## config.mk

```make
export PLATFORM = asap7
export DESIGN_NAME = ccsds123_axis_out
export DESIGN_NICKNAME = d
export VERILOG_FILES = /design/src/rtl/ccsds123_axis_out.sv
export SDC_FILE = /design/constraint.sdc
export NUM_CORES = 1
export LEC_CHECK = 0
export BUFFER_PORTS_ARGS = -buffer_cell BUFx2_ASAP7_75t_R
export CAP_MARGIN = 20
export CELL_PAD_IN_SITES_DETAIL_PLACEMENT = 1
export CELL_PAD_IN_SITES_GLOBAL_PLACEMENT = 1
export CORE_MARGIN = 0.75
export CORE_UTILIZATION = 50
export CORNER = TC
export DETAILED_ROUTE_END_ITERATION = 7
export HOLD_SLACK_MARGIN = 15.0
export PLACE_DENSITY = 0.8
export SLEW_MARGIN = 20
export SYNTH_ARGS = -nofsm -noshare
export SYNTH_HDL_FRONTEND = slang
export SYNTH_SLANG_ARGS = --single-unit
```

## constraint.sdc

```tcl
# times in ps, capacitances in fF
create_clock -name clk -period 587 [get_ports clk]
set_clock_uncertainty 20 [all_clocks]
set_input_delay 29.35 -clock clk [delete_from_list [all_inputs] [get_ports clk]]
set_output_delay 29.35 -clock clk [all_outputs]
set_load 1 [all_outputs]
```

## src/rtl/ccsds123_axis_out.sv

```systemverilog
// Output stage for ccsds123_top: buffers the unthrottled res word stream in a
// first-word-fall-through FIFO and re-emits it as an AXI4-Stream master.
module ccsds123_axis_out #(
    parameter int BUS_WIDTH          = 32,
    parameter int DEPTH              = 16,
    parameter int ALMOST_FULL_MARGIN = 4
) (
    input  logic                       clk,
    input  logic                       areset,
    input  logic [BUS_WIDTH-1:0]       res,
    input  logic                       res_valid,
    input  logic                       res_last,
    output logic [BUS_WIDTH-1:0]       m_axis_tdata,
    output logic                       m_axis_tvalid,
    output logic                       m_axis_tlast,
    input  logic                       m_axis_tready,
    output logic                       almost_full,
    output logic                       overflow,
    output logic [$clog2(DEPTH):0]     level
);

    localparam int LVL_W     = $clog2(DEPTH) + 1;
    localparam int PTR_W     = $clog2(DEPTH);
    localparam int RAM_DEPTH = DEPTH - 1;
    localparam int WORD_W    = BUS_WIDTH + 1;

    logic [WORD_W-1:0]    ram_r [0:RAM_DEPTH-1];
    logic [PTR_W-1:0]     wr_ptr_r;
    logic [PTR_W-1:0]     rd_ptr_r;
    logic [LVL_W-1:0]     level_r;
    logic [BUS_WIDTH-1:0] tdata_r;
    logic                 tlast_r;
    logic                 tvalid_r;
    logic                 almost_full_r;
    logic                 overflow_r;

    logic                 pop_s;
    logic                 full_s;
    logic                 wr_en_s;
    logic                 drop_s;
    logic                 ram_empty_s;
    logic                 load_out_s;
    logic                 rd_en_s;
    logic                 bypass_s;
    logic                 ram_wr_s;
    logic [LVL_W-1:0]     level_nxt_s;

    function automatic logic [PTR_W-1:0] ptr_inc(input logic [PTR_W-1:0] p);
        if (p == PTR_W'(RAM_DEPTH - 1)) begin
            return '0;
        end else begin
            return p + PTR_W'(1);
        end
    endfunction

    // Datapath steering: the output register is refilled from the RAM when it
    // holds words, otherwise directly from res so an empty FIFO costs one cycle.
    always_comb begin
        pop_s       = tvalid_r & m_axis_tready;
        full_s      = (level_r == LVL_W'(DEPTH));
        wr_en_s     = res_valid & (~full_s | pop_s);
        drop_s      = res_valid & full_s & ~pop_s;
        ram_empty_s = (level_r <= LVL_W'(1));
        load_out_s  = ~tvalid_r | pop_s;
        rd_en_s     = load_out_s & ~ram_empty_s;
        bypass_s    = load_out_s & ram_empty_s & wr_en_s;
        ram_wr_s    = wr_en_s & ~bypass_s;
        case ({wr_en_s, pop_s})
            2'b10:   level_nxt_s = level_r + LVL_W'(1);
            2'b01:   level_nxt_s = level_r - LVL_W'(1);
            default: level_nxt_s = level_r;
        endcase
    end

    // RAM array; contents need no reset because pointers define validity.
    always_ff @(posedge clk) begin
        if (ram_wr_s) begin
            ram_r[wr_ptr_r] <= {res_last, res};
        end
    end

    // Pointers, output register, level and status flags.
    always_ff @(posedge clk or posedge areset) begin
        if (areset) begin
            wr_ptr_r      <= '0;
            rd_ptr_r      <= '0;
            level_r       <= '0;
            tdata_r       <= '0;
            tlast_r       <= 1'b0;
            tvalid_r      <= 1'b0;
            almost_full_r <= 1'b0;
            overflow_r    <= 1'b0;
        end else begin
            if (ram_wr_s) begin
                wr_ptr_r <= ptr_inc(wr_ptr_r);
            end
            if (rd_en_s) begin
                rd_ptr_r <= ptr_inc(rd_ptr_r);
                {tlast_r, tdata_r} <= ram_r[rd_ptr_r];
                tvalid_r <= 1'b1;
            end else if (bypass_s) begin
                tdata_r  <= res;
                tlast_r  <= res_last;
                tvalid_r <= 1'b1;
            end else if (pop_s) begin
                tvalid_r <= 1'b0;
            end
            level_r       <= level_nxt_s;
            almost_full_r <= (level_nxt_s >= LVL_W'(DEPTH - ALMOST_FULL_MARGIN));
            if (drop_s) begin
                overflow_r <= 1'b1;
            end
        end
    end

    assign m_axis_tdata  = tdata_r;
    assign m_axis_tlast  = tlast_r;
    assign m_axis_tvalid = tvalid_r;
    assign almost_full   = almost_full_r;
    assign overflow      = overflow_r;
    assign level         = level_r;

endmodule

```

==> summary.md, run 1 <==
| Metric | Value |
|---|---|
| Slew Viols, Final | `0` |
| Top-area cell type share of the netlist area | `0.389` |
| Max VDD drop | `7.42 mV` |
| Clock share of power | `0.145` |
| Reg area | `163 um2` |
| Fin nets | `3025` |
| Cell Pwr Density | `14400 nW/um2` |
| Initial core utilization | `0.505` |
| Comb pwr share | `0.426` |
| Vias per cell | `7.77` |
| CP Class | `flip-flop to flip-flop` |
| First-pass GRT wire length | `13.0 mm` |
| Placed inst area | `371 um2` |
| Worst R2R Path Depth | `6` |
| Layout area overhead | `7.51%` |
| I/O Buffers | `77` |
| Pwr Total | `0.00576 W` |
| CTS tree | `built` |
| Hpwl dp | `4.96 mm` |
| Yosys warning count | `1` |
| Hold crit path type | `primary input to flip-flop` |
| Period minus WS final | `471 ps` |
| NetSw | `0.00192 W` |
| Drt first pass iters | `4` |
| RSZ-0062 raised after global routing | `false` |
| CTS clk-pin slew, worst paths | `21 ps` |
| Slew margin rel. | `0.0108` |
| Reg power frac | `0.430` |
| Status | `completed` |
| Fin. Hold Viols | `0` |
| Cell area after layout | `399 um2` |
| P_leak | `333 nW` |
| CTS Root Cell | `BUFx8` |
| Die ar. | `826 um2` |
| Finished Core Util | `0.543` |
| M3 wire length | `4.41 mm` |
| 1st-iter DRT viols | `498` |
| DRC violations left | `0` |
| Fmax achieved | `2.12 GHz` |
| Die W | `28.7 um` |
| DIE HEIGHT | `28.7 um` |
| Vias in the first global route | `24300` |
| Ys flop type | `DFFHQNx1` |
| Top cell type by total area after synthesis | `DFFHQNx1` |
| Critical Path RT | `660 ps` |
| Total gr overflow | `0` |
| Critical Path Start Type | `flip-flop` |
| Cts bufs inserted | `30` |
| Row cnt | `100` |
| Finish-stage setup viols | `0` |
| Layout Cells excl Fill | `3263` |
| Crit-path max FO | `51` |
| Setup TNS Final | `0 ps` |
| Average cell area after synthesis | `0.131 um2` |
| Internal power | `0.00384 W` |
| Distinct cells, synth | `30` |
| Core box area | `735 um2` |
| Synth area leaders | `DFFHQNx1 (39%), NAND2x1 (15%), OA21x2 (14%)` |
| Ports | `78` |
| Via count | `25300` |
| DR WL/cell | `2.59 um` |
| M4 routed WL | `529 um` |
| M2 wire length | `3.39 mm` |
| CTS Hold Bufs | `204` |
| Gr usage total | `0.121` |
| Post-CTS Resized | `0` |
| Ratio of cells with drive above 1 in the final layout | `0.390` |
| Net Sw Frac | `0.333` |
| Hold path depth | `6` |
| Routed WL | `8.46 mm` |
| Post-synth top cells | `NAND2x1 (634), OA21x2 (498), DFFHQNx1 (495), INVx1 (185), BUFx2 (184)` |
| Synth Register Bits | `544` |
| Number of diodes | `0` |
| Max clock buf depth | `3` |
| Asr flop ratio synth | `0.0901` |
| Max_cap viols | `0` |
| Count leader, synth | `NAND2x1` |
| Largest net degree at the start of global routing | `153` |
| Filler instances | `4967` |
| Post-CTS Setup Repair Bufs | `0` |
| Seq/Total Area, Yosys | `0.439` |
| Skew-Pair Late Insertion Delay | `108 ps` |
| Tightest Pin Transition | `317 ps` |
| Syn Std Cell Area | `371 um2` |
| Area of the multi-input gates | `179 um2` |
| Final period util | `0.802` |
| Crit. End Element | `flip-flop` |
| DRT antenna net count | `0` |
| Worst Path Arrival | `544 ps` |
| Clock Sinks | `544` |
| Final Wtd Congestion | `0.559` |
| Mapped Cells | `2826` |
| H-tree depth | `1` |
| Placed Cells incl. Taps | `3003` |
cell families after synthesis:
logic type / count (synthesis) / share of synthesized area
buf+inv: 436 / 0.0790
compound gates: 881 / 0.251
simple gates: 959 / 0.229
other cells: 1 / 0.000118
xor+xnor: 5 / 0.00216
flops: 544 / 0.439
stage by stage:
step,hold WS (ps),setup WS (ps)
after floorplan,20.2,250
after global placement,35.8,147
final,19.7,116
after CTS,15.3,131
after detailed placement,36.4,141
after global routing,16.0,113
worst max-delay path: stages, from the launching register on:
cell and delay (ps):
DFFASRHQNx1 121, INVx4 100, BUFx10 59, NAND2x1 15
OA211x2 38, OR4x1 40, OA211x2 33
worst paths after layout:
check / from / slack (ps) / endpoint
max: rd_ptr_r[1] / 116 / m_axis_tdata[24]
min: res[12] / 20 / ram_r[3][12]
max reg2reg: rd_ptr_r[1] / 116 / m_axis_tdata[24]
min reg2reg: overflow / 35 / overflow
max in group asynchronous: areset / 379 / m_axis_tdata[21]
min in group asynchronous: areset / 29 / m_axis_tdata[15]
power groups by stage:
stage	logic, W	clock network (W)	registers, W
CTS	0.00245	0.000839	0.00248
global placement	0.00234	0	0.00250
detailed placement	0.00238	0	0.00251
finish	0.00245	0.000833	0.00247
floorplan	0.00217	0	0.00245
global route	0.00257	0.000869	0.00251
state kept, by name, indices dropped and copies added (netlist names), 4 cells and up:
name / cells
rd_ptr_r: 4
level: 5
wr_ptr_r: 4
ram_r: 495
m_axis_tdata: 32
layout by cell type, fill, tap and decap left out, drive strengths merged, types with 36 or more instances in the layout:
cell type | netlist | routed
NAND2 | 634 | 634
OA21 | 498 | 498
DFFHQN | 495 | 495
BUF | 250 | 380
INV | 186 | 192
OA211 | 166 | 166
AO21 | 111 | 111
OR3 | 85 | 85
NOR2 | 71 | 71
AND2 | 70 | 70
DFFASRHQN | 49 | 49
TIEHI | 1 | 49
OR4 | 47 | 47
OAI21 | 36 | 36
layer usage:
metal  global-route usage  share of wire
M2                  0.287           0.40
M3                  0.267           0.52
M4                 0.0131          0.063
M5                 0.0138          0.015
M6                      0              0
M7                      0              0
final cells by class:
cell class | instances | area share
clock buffer | 48 | 0.0303
clock inverter | 8 | 0.00311
inverter | 186 | 0.0207
multi-input combinational | 1845 | 0.448
sequential | 544 | 0.408
tap | 251 | 0.0183
tie | 49 | 0.00537
timing repair buffer | 332 | 0.0656
Note: power is estimated with default switching activity, not from simulation.
==> run 2: changes to the inputs <==
==> constraint.sdc (replaced) <==
# times in ps, capacitances in fF
create_clock -name clk -period 440 [get_ports clk]
set_clock_uncertainty 20 [all_clocks]
set_input_delay 22 -clock clk [delete_from_list [all_inputs] [get_ports clk]]
set_output_delay 22 -clock clk [all_outputs]
set_load 1 [all_outputs]
==> summary.md, run 2 (synthesis results as in run 1) <==
| Metric | Value |
|---|---|
| Status | `completed` |
| Worst path depth | `7 (+1)` |
| Cell Chain, Critical Path | `INVx1 -> OR4x1 -> OR4x1 -> BUFx3 -> NAND2x1 -> OA21x2 -> BUFx2` |
| I/O Buffers | `77 (unchanged)` |
| Period minus WS final | `420 ps (-51.4 ps)` |
| Hpwl dp | `4.96 mm (-0.13%)` |
| Post-CTS Resized | `0 (unchanged)` |
| Number of diodes | `0 (unchanged)` |
| Setup TNS Final | `0 ps (unchanged)` |
| Finish-stage setup viols | `0 (unchanged)` |
| Skew-Pair Late Insertion Delay | `103 ps (-4 ps)` |
| 1st-iter DRT viols | `518 (+4.0%)` |
| Final Wtd Congestion | `0.542 (-3.0%)` |
| Layout area overhead | `8.74%` |
| Most used cell, CP | `OR4x1` |
| Cell area after layout | `404 um2 (+1.1%)` |
| Core box area | `735 um2 (unchanged)` |
| Final period util | `0.954 (+0.151)` |
| P_leak | `341 nW (+2.5%)` |
| Fin. Hold Viols | `0 (unchanged)` |
| First-pass GRT wire length | `13.2 mm (+1.8%)` |
| Hold crit path type | `primary input to flip-flop` |
| CTS Root Cell | `BUFx8` |
| Ratio of cells with drive above 1 in the final layout | `0.395 (+0.00522)` |
| M2 wire length | `3.43 mm (+1.1%)` |
| Placed Cells incl. Taps | `3013 (+0.33%)` |
| Vias in the first global route | `24600 (+1.5%)` |
| Cts bufs inserted | `30 (unchanged)` |
| Max_cap viols | `0 (unchanged)` |
| Hold path depth | `7 (+1)` |
| Drt first pass iters | `4 (unchanged)` |
| Fin nets | `3051 (+0.86%)` |
| CP Class | `flip-flop to flip-flop` |
| Tightest Pin Transition | `200 ps (-117 ps)` |
| Fmax achieved | `2.38 GHz (+12%)` |
| Initial core utilization | `0.505 (unchanged)` |
| Slowest stage delay, CP | `97 ps (-23 ps)` |
| Total gr overflow | `0 (unchanged)` |
| H-tree depth | `1 (unchanged)` |
| WP buf/inv | `3 (+1)` |
| Pre-CTS WS | `40.7 ps (-100 ps)` |
| Commonest cells after routing, fill and taps aside | `NAND2x1 (634), OA21x2 (498), DFFHQNx1 (495)` |
| Slew margin rel. | `0.376 (+0.365)` |
| Die ar. | `826 um2 (unchanged)` |
| M3 wire length | `4.46 mm (+1.2%)` |
| Max reg flops | `495 (unchanged)` |
| Layout Cells excl Fill | `3289 (+0.80%)` |
| Gr usage total | `0.123 (+0.00204)` |
| DR WL/cell | `2.60 um (+0.37%)` |
| Critical Path RT | `507 ps (-153 ps)` |
| DIE HEIGHT | `28.7 um (unchanged)` |
| Via count | `25600 (+1.2%)` |
| FF-to-FF End | `ram_r[5][29]` |
| Critical Path Start Type | `flip-flop` |
| M4 routed WL | `554 um (+4.7%)` |
| Crit. End Element | `flip-flop` |
| Worst R2R Path Depth | `7 (+1)` |
| Routed WL | `8.56 mm (+1.2%)` |
| CTS clk-pin slew, worst paths | `19 ps (-2 ps)` |
| Die W | `28.7 um (unchanged)` |
| Reg2reg setup slack | `20 ps (-96 ps)` |
| CTS tree | `built` |
| End of the worst hold path | `m_axis_tvalid` |
| Reg2Reg Launch Point | `wr_ptr_r[1]` |
| Top reg by flops | `ram_r` |
| CP delay by family, top | `simple AND/OR/NAND/NOR gates` |
| Min-Delay Startpoint | `m_axis_tready` |
| DRC violations left | `0 (unchanged)` |
| Cell Pwr Density | `19400 nW/um2 (+34%)` |
| Worst Setup SP | `wr_ptr_r[1]` |
| Worst Path Arrival | `486 ps (-57 ps)` |
| Crit path max-delay cell type | `DFFASRHQNx1` |
| DRT antenna net count | `0 (unchanged)` |
| Placed inst area | `373 um2 (+0.44%)` |
| Slew Viols, Final | `0 (unchanged)` |
| Row cnt | `100 (unchanged)` |
| Leading cell type in the layout, fill and taps excluded | `NAND2x1` |
| Max VDD drop | `10.3 mV (+39%)` |
| Clock Sinks | `544 (unchanged)` |
| Setup WS post-layout | `20.4 ps (-95.6 ps)` |
| RSZ-0062 raised after global routing | `false` |
| Vias per cell | `7.80 (+0.38%)` |
| Max clock buf depth | `3 (unchanged)` |
| Largest net degree at the start of global routing | `134 (-12%)` |
| Ports | `78 (unchanged)` |
| Crit-path max FO | `24 (-53%)` |
==> run 2: layer usage <==
| layer | vias to the layer above | global-route usage | share of wire |
|---|---|---|---|
| M1 | 9718 | - | - |
| M2 | 14800 | 0.295 | 0.40 |
| M3 | 1047 | 0.270 | 0.52 |
| M4 | 108 | 0.0139 | 0.065 |
| M5 | 0 | 0.0117 | 0.014 |
| M6 | 0 | 0 | 0 |
| M7 | - | 0 | 0 |
==> run 2: cell type report <==
class	instances	area [um2]
well taps	251	7.32
inverters	186	8.25
multi-input cells	1845	179
repair buffers	358	29.0
clock inverters	9	1.11
clock buffers	47	14.0
flip-flops and latches	544	163
fillers	5027	331
tie cells	49	2.14
==> run 2: worst max-delay path by stage <==
stage	end	slack, ps
finish	ram_r[5][29]	20
global route	ram_r[5][29]	13
CTS	ram_r[5][29]	27
detailed placement	ram_r[5][22]	41
global placement	ram_r[5][24]	52
floorplan	ram_r[2][15]	103
==> run 2: worst register-to-register path, delay by kind of cell (launching register included) <==
family | cells | stage delay, ps
and+or+nand+nor | 3 | 154
buffers and inverters | 3 | 107
AOI/OAI and AO/OA | 1 | 25
DFF | 1 | 97
==> run 2: repair_timing <==
item / in CTS / in global routing
hold endpoints to repair: 576 / 0
hold buffers: 220 / 0
setup buffers: 0 / 0
==> run 2: report_power, final <==
part           internal (W)  switching, W  total, W  leakage [nW]
clock network      0.000692      0.000541   0.00123          23.2
logic               0.00180       0.00150   0.00330           197
registers           0.00275      0.000537   0.00329           121
==> run 2: through the flow <==
step	utilization	total power, W	hold WS, ps
global route	0.549	0.00807	24.5
finish	0.549	0.00782	24.9
floorplan	-	0.00616	12.8
detailed placement	0.507	0.00653	37.7
CTS	0.549	0.00782	15.0
global placement	0.507	0.00647	36.3
==> run 3: changes to the inputs <==
--- a/config.mk
+++ b/config.mk
@@ -10,11 +10,13 @@
 export CELL_PAD_IN_SITES_DETAIL_PLACEMENT = 1
 export CELL_PAD_IN_SITES_GLOBAL_PLACEMENT = 1
 export CORE_MARGIN = 0.75
-export CORE_UTILIZATION = 50
+export CORE_UTILIZATION = 47
 export CORNER = TC
+export CTS_CLUSTER_SIZE = 40
 export DETAILED_ROUTE_END_ITERATION = 7
+export GPL_TIMING_DRIVEN = 1
 export HOLD_SLACK_MARGIN = 15.0
-export PLACE_DENSITY = 0.8
+export PLACE_DENSITY = 0.76
 export SLEW_MARGIN = 20
 export SYNTH_ARGS = -nofsm -noshare
 export SYNTH_HDL_FRONTEND = slang
==> summary.md, run 3 (synthesis results as in run 1) <==
| Metric | Value |
|---|---|
| Status | `completed` |
| Uppermost layer routed | `M5` |
| Largest net degree at the start of global routing | `69 (-49%)` |
| Die W | `29.6 um (+3.0%)` |
| DR WL/cell | `2.72 um (+4.4%)` |
| Gr usage total | `0.122 (-0.000384)` |
| Row cnt | `103 (+3.0%)` |
| Worst Path Arrival | `491 ps (+5 ps)` |
| Core box area | `781 um2 (+6.3%)` |
| Pwr Total | `0.00778 W (-0.52%)` |
| Commonest cells after routing, fill and taps aside | `NAND2x1 (634), OA21x2 (498), DFFHQNx1 (495)` |
| CTS Root Cell | `BUFx8` |
| CTS tree | `built` |
| M4 routed WL | `652 um (+18%)` |
| Cts bufs inserted | `30 (unchanged)` |
| Via count | `26000 (+1.5%)` |
| CP Class | `flip-flop to flip-flop` |
| I/O Buffers | `77 (unchanged)` |
| Ratio of cells with drive above 1 in the final layout | `0.398 (+0.00258)` |
| Number of diodes | `0 (unchanged)` |
| Finish-stage setup viols | `0 (unchanged)` |
| Pre-CTS WS | `54.0 ps (+13.2 ps)` |
| Fin nets | `3064 (+0.43%)` |
| Clock Sinks | `544 (unchanged)` |
| Post-CTS Setup Repair Bufs | `0 (unchanged)` |
| Hold crit path type | `primary input to asynchronous set/reset pin` |
| Ports | `78 (unchanged)` |
| Fmax achieved | `2.37 GHz (-0.42%)` |
| Final period util | `0.958 (+0.00399)` |
| Max clock buf depth | `3 (unchanged)` |
| Filler instances | `5152 (+2.5%)` |
| DRC violations left | `0 (unchanged)` |
| Cell Pwr Density | `19300 nW/um2 (-0.63%)` |
| Vias per cell | `7.86 (+0.88%)` |
| DRT antenna net count | `0 (unchanged)` |
| Hpwl dp | `5.23 mm (+5.5%)` |
| M3 wire length | `4.64 mm (+4.2%)` |
| RSZ-0062 raised after global routing | `false` |
| Die ar. | `876 um2 (+6.0%)` |
| Drt first pass iters | `4 (unchanged)` |
| Max reg flops | `495 (unchanged)` |
| Crit. End Element | `flip-flop` |
| Critical Path Start Type | `flip-flop` |
| Routed WL | `8.98 mm (+5.0%)` |
| Final Wtd Congestion | `0.562 (+3.7%)` |
| Max_cap viols | `0 (unchanged)` |
| Setup TNS Final | `0 ps (unchanged)` |
| H-tree depth | `1 (unchanged)` |
| Total gr overflow | `0 (unchanged)` |
| 1st-iter DRT viols | `503 (-2.9%)` |
| Period minus WS final | `421 ps (+1.76 ps)` |
| Layout Cells excl Fill | `3309 (+0.61%)` |
| Setup WS post-layout | `18.7 ps (-1.76 ps)` |
| Min Hold Slack | `26.4 ps (+1.51 ps)` |
| First-pass GRT wire length | `13.6 mm (+3.1%)` |
| P_leak | `342 nW (about the same)` |
| Skew-Pair Late Insertion Delay | `108 ps (+5 ps)` |
| CTS clk-pin slew, worst paths | `18 ps (about the same)` |
| Placed Cells incl. Taps | `3034 (+0.70%)` |
| Crit-path max FO | `66 (+180%)` |
| Initial core utilization | `0.475 (-0.0298)` |
| Fin. Hold Viols | `0 (unchanged)` |
| DIE HEIGHT | `29.6 um (+3.0%)` |
| M2 wire length | `3.55 mm (+3.4%)` |
| Critical Path RT | `510 ps (+3 ps)` |
| Slew Viols, Final | `0 (unchanged)` |
| Slew margin rel. | `0.306 (-0.0703)` |
| Leading cell type in the layout, fill and taps excluded | `NAND2x1` |
| Tightest Pin Transition | `222 ps (+22.5 ps)` |
| Layout area overhead | `8.86%` |
| Top reg by flops | `ram_r` |
| Vias in the first global route | `24500 (-0.60%)` |
| Max VDD drop | `7.68 mV (-26%)` |
run 3: power breakdown:
| group | switching, W | internal, W |
|---|---|---|
| logic | 0.00154 | 0.00182 |
| clock network | 0.000541 | 0.000599 |
| registers | 0.000530 | 0.00275 |
run 3: worst paths after layout:
kind / depth (start not counted) / startpoint / slack, ps / to
worst max-delay path: 7 / wr_ptr_r[0] / 19 / ram_r[10][30]
worst min-delay path: 9 / areset / 26 / m_axis_tdata[1]
worst max register to register: 7 / wr_ptr_r[0] / 19 / ram_r[10][30]
worst min register to register: 1 / overflow / 35 / overflow
max in group asynchronous: 9 / areset / 281 / m_axis_tdata[12]
min in group clk: 7 / res[17] / 27 / ram_r[11][17]
run 3: layout make-up:
class                   count  area [um2]  area share
well taps                 258        7.52      0.0186
tie cells                  49        2.14     0.00530
repair buffers            371        30.6      0.0757
multi-input cells        1845         179       0.443
clock inverters            15        1.76     0.00437
inverters                 186        8.25      0.0204
clock buffers              41        12.0      0.0296
flip-flops and latches    544         163       0.403
run 3: metrics by stage:
stage                     instance area (um2)   util
after detailed placement                  374  0.479
after global routing                      404  0.518
final                                     404  0.518
after global placement                    374  0.479
after floorplan                           373      -
after CTS                                 404  0.518
run 3: repair_timing:
action                                 in CTS  in global routing
hold buffers                              219                  0
gates resized for setup                     0                  0
endpoints found under the hold margin     574                  0
run 3: worst max-delay path, stage by stage, from the launching register on:
cell and delay, ps:
DFFASRHQNx1 99, INVx1 42, OR4x1 44, OR4x1 42
BUFx6f 39, NAND2x1 33, OA21x2 27, BUFx2 18
run 3: layer usage:
| layer | global-route usage | vias to the layer above |
|---|---|---|
| M1 | - | 9744 |
| M2 | 0.289 | 15000 |
| M3 | 0.271 | 1194 |
| M4 | 0.0158 | 121 |
| M5 | 0.0131 | 0 |
| M6 | 0 | 0 |
| M7 | 0 | - |
